$ cat src/rtl/fletcher_pkg.sv
// -----------------------------------------------------------------------------
// fletcher_pkg
//   Shared types and helpers for the streaming Fletcher checksum engine.
//   - state_t      : two-state control FSM encoding (ACCUM, SEND)
//   - modulus()    : Fletcher modulus M = 2^nbits - 1 for a given word width
//   - nbits_legal(): word widths the engine supports (8, 16, 32); used by the
//                    top level to stop elaboration on an unsupported width
// -----------------------------------------------------------------------------
package fletcher_pkg;

    typedef enum logic {
        ACCUM = 1'b0,
        SEND  = 1'b1
    } state_t;

    // Modulus for an nbits-wide word; 64-bit result covers every legal width.
    function automatic logic [63:0] modulus(input int nbits);
        return (64'd1 << nbits) - 64'd1;
    endfunction

    function automatic bit nbits_legal(input int nbits);
        return (nbits == 8) || (nbits == 16) || (nbits == 32);
    endfunction

endpackage

$ cat src/rtl/fletcher_modadd.sv
// -----------------------------------------------------------------------------
// fletcher_modadd
//   Combinational modular adder for Fletcher sums: sum = (a + b) mod M,
//   M = 2^NBITS - 1, result kept canonical in [0, M-1].
//
//   Ports:
//     a   [NBITS-1:0]  in   canonical running sum
//     b   [NBITS-1:0]  in   addend (may equal M, which is congruent to 0)
//     sum [NBITS-1:0]  out  canonical modular sum
//
//   Parameters:
//     NBITS  word width (8, 16 or 32)
// -----------------------------------------------------------------------------
module fletcher_modadd
    import fletcher_pkg::*;
#(
    parameter int NBITS = 16
) (
    input  logic [NBITS-1:0] a,
    input  logic [NBITS-1:0] b,
    output logic [NBITS-1:0] sum
);

    localparam logic [NBITS-1:0] MOD = NBITS'(modulus(NBITS));

    logic [NBITS:0] raw;

    assign raw = {1'b0, a} + {1'b0, b};

    // Subtracting M = 2^NBITS - 1 is an end-around carry: when the add
    // overflows, drop the carry and add one. A raw result of exactly M
    // (no carry, all ones) folds to zero to stay canonical.
    always_comb begin
        if (raw[NBITS]) begin
            sum = raw[NBITS-1:0] + NBITS'(1);
        end else if (raw[NBITS-1:0] == MOD) begin
            sum = '0;
        end else begin
            sum = raw[NBITS-1:0];
        end
    end

endmodule

$ cat src/rtl/fletcher_stream_unit.sv
// -----------------------------------------------------------------------------
// fletcher_stream_unit
//   Streaming Fletcher-16/32/64 checksum engine over variable-length blocks.
//   Words arrive on a val/rdy stream, a block ends on the word flagged with
//   recv_last, and the checksum {sum2, sum1} leaves on a val/rdy stream one
//   cycle after the last word is accepted.
//
//   Ports:
//     clk        in   clock, rising edge
//     reset      in   asynchronous reset, active low
//     recv_val   in   input word valid
//     recv_rdy   out  engine can accept a word
//     recv_msg   in   [NBITS-1:0] data word
//     recv_last  in   word is the final one of its block
//     send_val   out  checksum valid
//     send_rdy   in   sink accepts the checksum
//     send_msg   out  [2*NBITS-1:0] checksum, sum2 in the upper half
//
//   Parameters:
//     NBITS      word width: 8, 16 or 32
//
//   Build option:
//     FLETCHER_STREAM_UNIT_OVERLAP_EN
//       Defined  : one-entry result buffer lets the next block accumulate
//                  while the previous checksum waits at the output.
//       Undefined: accumulator stalls in SEND until the checksum is taken.
// -----------------------------------------------------------------------------
module fletcher_stream_unit
    import fletcher_pkg::*;
#(
    parameter int NBITS = 16
) (
    input  logic               clk,
    input  logic               reset,
    input  logic               recv_val,
    output logic               recv_rdy,
    input  logic [NBITS-1:0]   recv_msg,
    input  logic               recv_last,
    output logic               send_val,
    input  logic               send_rdy,
    output logic [2*NBITS-1:0] send_msg
);

    if (!nbits_legal(NBITS)) begin : g_nbits_check
        $error("fletcher_stream_unit: NBITS must be 8, 16 or 32");
    end

    state_t             state_reg;
    state_t             state_next;
    logic [NBITS-1:0]   sum1_reg;
    logic [NBITS-1:0]   sum1_next;
    logic [NBITS-1:0]   sum2_reg;
    logic [NBITS-1:0]   sum2_next;
    logic [NBITS-1:0]   sum1_add;
    logic [NBITS-1:0]   sum2_add;
    logic [2*NBITS-1:0] send_msg_reg;
    logic [2*NBITS-1:0] send_msg_next;
    logic               recv_fire;

    // sum1' = sum1 + word; sum2' = sum2 + sum1' (chained through the first adder)
    fletcher_modadd #(.NBITS(NBITS)) u_add_sum1 (
        .a   (sum1_reg),
        .b   (recv_msg),
        .sum (sum1_add)
    );

    fletcher_modadd #(.NBITS(NBITS)) u_add_sum2 (
        .a   (sum2_reg),
        .b   (sum1_add),
        .sum (sum2_add)
    );

    // recv_rdy is forced low while reset is held; otherwise it comes only from
    // registered state, so send_rdy never reaches it combinationally.
    assign recv_rdy  = reset && (state_reg == ACCUM);
    assign recv_fire = recv_val && recv_rdy;
    assign send_msg  = send_msg_reg;

`ifdef FLETCHER_STREAM_UNIT_OVERLAP_EN

    // send_msg_reg acts as the one-entry result buffer. ACCUM keeps taking
    // words while the buffer is full; only a last word that finds the buffer
    // full and not draining has nowhere to go. It then parks in sum1/sum2 and
    // the FSM waits in SEND (recv_rdy low) until the buffer drains.
    logic buf_full_reg;
    logic buf_full_next;

    assign send_val = buf_full_reg;

    always_comb begin
        state_next    = state_reg;
        sum1_next     = sum1_reg;
        sum2_next     = sum2_reg;
        send_msg_next = send_msg_reg;
        buf_full_next = buf_full_reg;

        if (send_val && send_rdy) begin
            buf_full_next = 1'b0;
        end

        case (state_reg)
            ACCUM: begin
                if (recv_fire) begin
                    if (recv_last && (!buf_full_reg || send_rdy)) begin
                        send_msg_next = {sum2_add, sum1_add};
                        buf_full_next = 1'b1;
                        sum1_next     = '0;
                        sum2_next     = '0;
                    end else begin
                        sum1_next = sum1_add;
                        sum2_next = sum2_add;
                        if (recv_last) begin
                            state_next = SEND;
                        end
                    end
                end
            end
            SEND: begin
                // Buffer is always full here, so send_rdy means it drains now.
                if (send_rdy) begin
                    send_msg_next = {sum2_reg, sum1_reg};
                    buf_full_next = 1'b1;
                    sum1_next     = '0;
                    sum2_next     = '0;
                    state_next    = ACCUM;
                end
            end
            default: begin
                state_next = ACCUM;
            end
        endcase
    end

    always_ff @(posedge clk or negedge reset) begin
        if (!reset) begin
            buf_full_reg <= 1'b0;
        end else begin
            buf_full_reg <= buf_full_next;
        end
    end

`else

    assign send_val = (state_reg == SEND);

    always_comb begin
        state_next    = state_reg;
        sum1_next     = sum1_reg;
        sum2_next     = sum2_reg;
        send_msg_next = send_msg_reg;

        case (state_reg)
            ACCUM: begin
                if (recv_fire) begin
                    if (recv_last) begin
                        send_msg_next = {sum2_add, sum1_add};
                        sum1_next     = '0;
                        sum2_next     = '0;
                        state_next    = SEND;
                    end else begin
                        sum1_next = sum1_add;
                        sum2_next = sum2_add;
                    end
                end
            end
            SEND: begin
                if (send_rdy) begin
                    state_next = ACCUM;
                end
            end
            default: begin
                state_next = ACCUM;
            end
        endcase
    end

`endif

    always_ff @(posedge clk or negedge reset) begin
        if (!reset) begin
            state_reg    <= ACCUM;
            sum1_reg     <= '0;
            sum2_reg     <= '0;
            send_msg_reg <= '0;
        end else begin
            state_reg    <= state_next;
            sum1_reg     <= sum1_next;
            sum2_reg     <= sum2_next;
            send_msg_reg <= send_msg_next;
        end
    end

endmodule
$ cat config.mk
export PLATFORM = asap7
export DESIGN_NAME = fletcher_stream_unit
export DESIGN_NICKNAME = d
export VERILOG_FILES = /design/src/rtl/fletcher_pkg.sv /design/src/rtl/fletcher_modadd.sv /design/src/rtl/fletcher_stream_unit.sv
export SDC_FILE = /design/constraint.sdc
export NUM_CORES = 1
export LEC_CHECK = 0
export BUFFER_PORTS_ARGS = -buffer_cell BUFx2_ASAP7_75t_R
export CAP_MARGIN = 40
export CELL_PAD_IN_SITES_DETAIL_PLACEMENT = 1
export CELL_PAD_IN_SITES_GLOBAL_PLACEMENT = 1
export CORE_ASPECT_RATIO = 1.75
export CORE_UTILIZATION = 53
export CORNER = BC
export DETAILED_ROUTE_END_ITERATION = 8
export PLACE_DENSITY_LB_ADDON = 0.1
export SLEW_MARGIN = 15
export SYNTH_ARGS = -nofsm -noshare
export SYNTH_HDL_FRONTEND = slang
export SYNTH_SLANG_ARGS = --single-unit
export TNS_END_PERCENT = 30
$ cat constraint.sdc
# times in ps, capacitances in fF
create_clock -name clk -period 956 [get_ports clk]
set_input_delay 95.6 -clock clk [delete_from_list [all_inputs] [get_ports clk]]
set_output_delay 95.6 -clock clk [all_outputs]
set_load 1 [all_outputs]
==> impl_metrics.ini <==
[run_status]
status = complete, no violations

[sta]
skew_ps = 3.617
maxSlewViolCount = 0
finalCritPeriodShare = 0.7265
timing.max_slew.rel_slack = 0.4494
setup_tns_ps = 0
unrepaired_setup_endpoints_after_global_routing = false
final_period_minus_worst_setup_slack_ps = 694.5
setup_slack_ps = 261.5
max_freq_mhz = 1440
worst_slew_pin_slew_ps = 176.2
final-hold-violation-count = 0
worst_hold_slack_ps = 44.44
finalSetupViolations = 0

[global_route]
first_global_vias = 7135
globalRoute.totalOverflow = 0
grt_util_all_layers = 0.1218
grt_max_degree = 46
grt_first_pass_wirelength_mm = 3.682

[route]
drt.antenna.violating_nets = 0
drtPass1Iterations = 4
drcViolationCount = 0
m4RoutedLength_um = 143
vias = 7460
m3_length_mm = 1.422
topRoutingLayerUsed = M5
total_routed_length_mm = 2.405
wirelength_m2_um = 754
detail_route.iter0.violations = 159
route.detailed.wl_per_inst_um = 2.485
via_density = 7.707

[floorplanning]
floorplan.initialDensity = 0.5367
die_x_um = 12.10
placement_rows = 65
ioPinCount = 55
core_footprint_um2 = 176.3
die_area_um2 = 238.0
die_h_um = 19.67

[critical_path]
timing.critical_path.fanout_max = 22
worst_path_largest_cell_delay_ps = 77
timing.critical_path.from_type = flip-flop
path_buf_inv = 1
arrival_ps = 737
critical_setup_path_class = reg -> reg
cp_data_required_time_ps = 999
critPathTopFamily = compound AO/OA/AOI/OAI gates
timing.critical_path.cells = XNOR2x1 > AND2x2 > AO32x2 > AO21x2 > AO211x2 > AND2x2 > INVx1 > FAx1 > AND2x2 > MAJx2 > AO221x1 > OA211x2 > AND3x2 > OA211x2 > AO21x1 > XNOR2x2 > OR5x1 > OR5x1 > AO32x1 > AO22x1
path_common_cell = AND2x2
end_kind = flip-flop
critical-path-slowest-cell = OR5x1

[cts]
max-clock-path-buffers = 2
numCtsBuffers = 9
clock_latency_ps = 48
h-tree-depth = 3
ctsRootBufferMaster = BUFx4
post_cts.resized_instances = 0
path_clk_slew_ps = 18
cts_tree = done
post_cts_repair_timing_setup_buffer_count = 0
clock_sink_count = 65
cts_hold_buf = 0

[yosys]
synth.lib_cells_used.distinct = 50
synth_seq_area_share = 0.2604
netlist.area_leader.share = 0.2604
ys_top_cells_by_area = DFFASRHQNx1, XNOR2x2, AND2x2, AO21x1, AND3x1
synth_top_area_cell = DFFASRHQNx1
ys_warn_count = 1
post_synthesis_instance_area_um2 = 94.61
async_flop_share = 1.000
synthesized_netlist_cell_count = 730
synth_seq_cells = 65
syn_area_per_cell_um2 = 0.1296
synth_flop_cell = DFFASRHQNx1

[place]
io_buffer_count = 54
dp_slack_ps = 219.8
total_half_perimeter_wirelength_after_legalization_and_detailed_placement_mm = 1.951
placed_cells = 952
gp_routability_congestion = 0.6262

[flow_run]
maxCapViolations = 0

[min_path]
hold_class = reg -> reg

[layout]
finalNetCount = 855
post_layout_nonfiller_instances = 968
largest_register_ffs = 32
post_route_cells_drive_above_1_share = 0.3711
n_antenna_cell = 0
layout.filler_cells = 1347
area_growth_syn_to_layout_pct = 10.73
-- cell usage after synthesis (4+ instances only) --
master       count
AND2x2          56
AND3x1          46
AND4x1          18
AND5x1           6
AO211x2          7
AO21x1          56
AO221x1          4
AO22x1          13
AO22x2           8
AO32x1          18
AOI211x1         8
AOI21x1         13
BUFx2           21
DFFASRHQNx1     65
INVx1           75
MAJx2            9
NAND2x1         34
NOR2x1          15
NOR3x1          10
OA211x2         21
OA21x2          34
OAI21x1          9
OAI22x1          9
OR2x2           17
OR3x1           29
OR4x1           15
OR5x1            6
XNOR2x1          5
XNOR2x2         47
XOR2x2          21
-- layout make-up --
| type | instances | area [um^2] | area share |
|---|---|---|---|
| well taps | 130 | 3.791 | 0.03619 |
| tie cells | 65 | 2.843 | 0.02714 |
| repair buffers | 55 | 4.024 | 0.03841 |
| flip-flops and latches | 65 | 24.64 | 0.2352 |
| multi-input cells | 560 | 64.27 | 0.6135 |
| clock inverters | 3 | 0.2624 | 0.002505 |
| clock buffers | 13 | 1.531 | 0.01461 |
| inverters | 77 | 3.397 | 0.03243 |
-- worst paths after layout --
path                                         start                        to  slack [ps]  cells past startpoint
min in group asynchronous                    reset  send_msg[11]$_DFFE_PN0P_          56                      1
min                             send_val$_DFF_PN0_        send_val$_DFF_PN0_          44                      1
min reg2reg                     send_val$_DFF_PN0_        send_val$_DFF_PN0_          44                      1
max                        sum1_reg[2]$_DFFE_PN0P_  sum2_reg[13]$_DFFE_PN0P_         262                     20
max reg2reg                sum1_reg[2]$_DFFE_PN0P_  sum2_reg[13]$_DFFE_PN0P_         262                     20
max in group asynchronous                    reset  send_msg[15]$_DFFE_PN0P_         802                      2
-- metal layers --
layer,global-route usage,vias to the layer above
M7,0,-
M6,0,0
M4,0.01512,65
M3,0.3043,379
M1,-,2778
M5,0.03499,0
M2,0.2243,4238
-- through the flow --
step	utilization	area, um^2
after floorplan	-	97.41
after global placement	0.5841	103.0
after detailed placement	0.5841	103.0
after CTS	0.5943	104.8
after global routing	0.5943	104.8
final	0.5943	104.8
-- logic make-up after synthesis --
group                      Yosys count  synth area share
AOI/OAI and AO/OA                  218            0.2794
xor gates and xnor gates            73            0.1245
adders and majority gates           10           0.01464
buffers and inverters              104           0.05979
DFF                                 65            0.2604
other                                1         0.0004623
and+or+nand+nor                    259            0.2607
-- placed cells by master (no fill, tap or decap), types with 8 or more instances in the layout --
| cell | instances |
|---|---|
| AOI21x1 | 13 |
| NAND2x1 | 34 |
| XOR2x2 | 21 |
| OAI21x1 | 9 |
| BUFx2 | 56 |
| NOR2x1 | 15 |
| OR4x1 | 15 |
| TIEHIx1 | 65 |
| AOI211x1 | 8 |
| MAJx2 | 9 |
| AO32x1 | 18 |
| OAI22x1 | 9 |
| AND4x1 | 18 |
| AO22x1 | 13 |
| NOR3x1 | 10 |
| OA21x2 | 34 |
| AO22x2 | 8 |
| DFFASRHQNx1 | 65 |
| BUFx4 | 9 |
| AND2x2 | 56 |
| XNOR2x2 | 47 |
| OR3x1 | 29 |
| AO21x1 | 56 |
| OA211x2 | 21 |
| AND3x1 | 46 |
| INVx1 | 75 |
| OR2x2 | 17 |
Power is not shown: default switching activity piles up to over one toggle a cycle in this logic, so the estimate is an artifact.
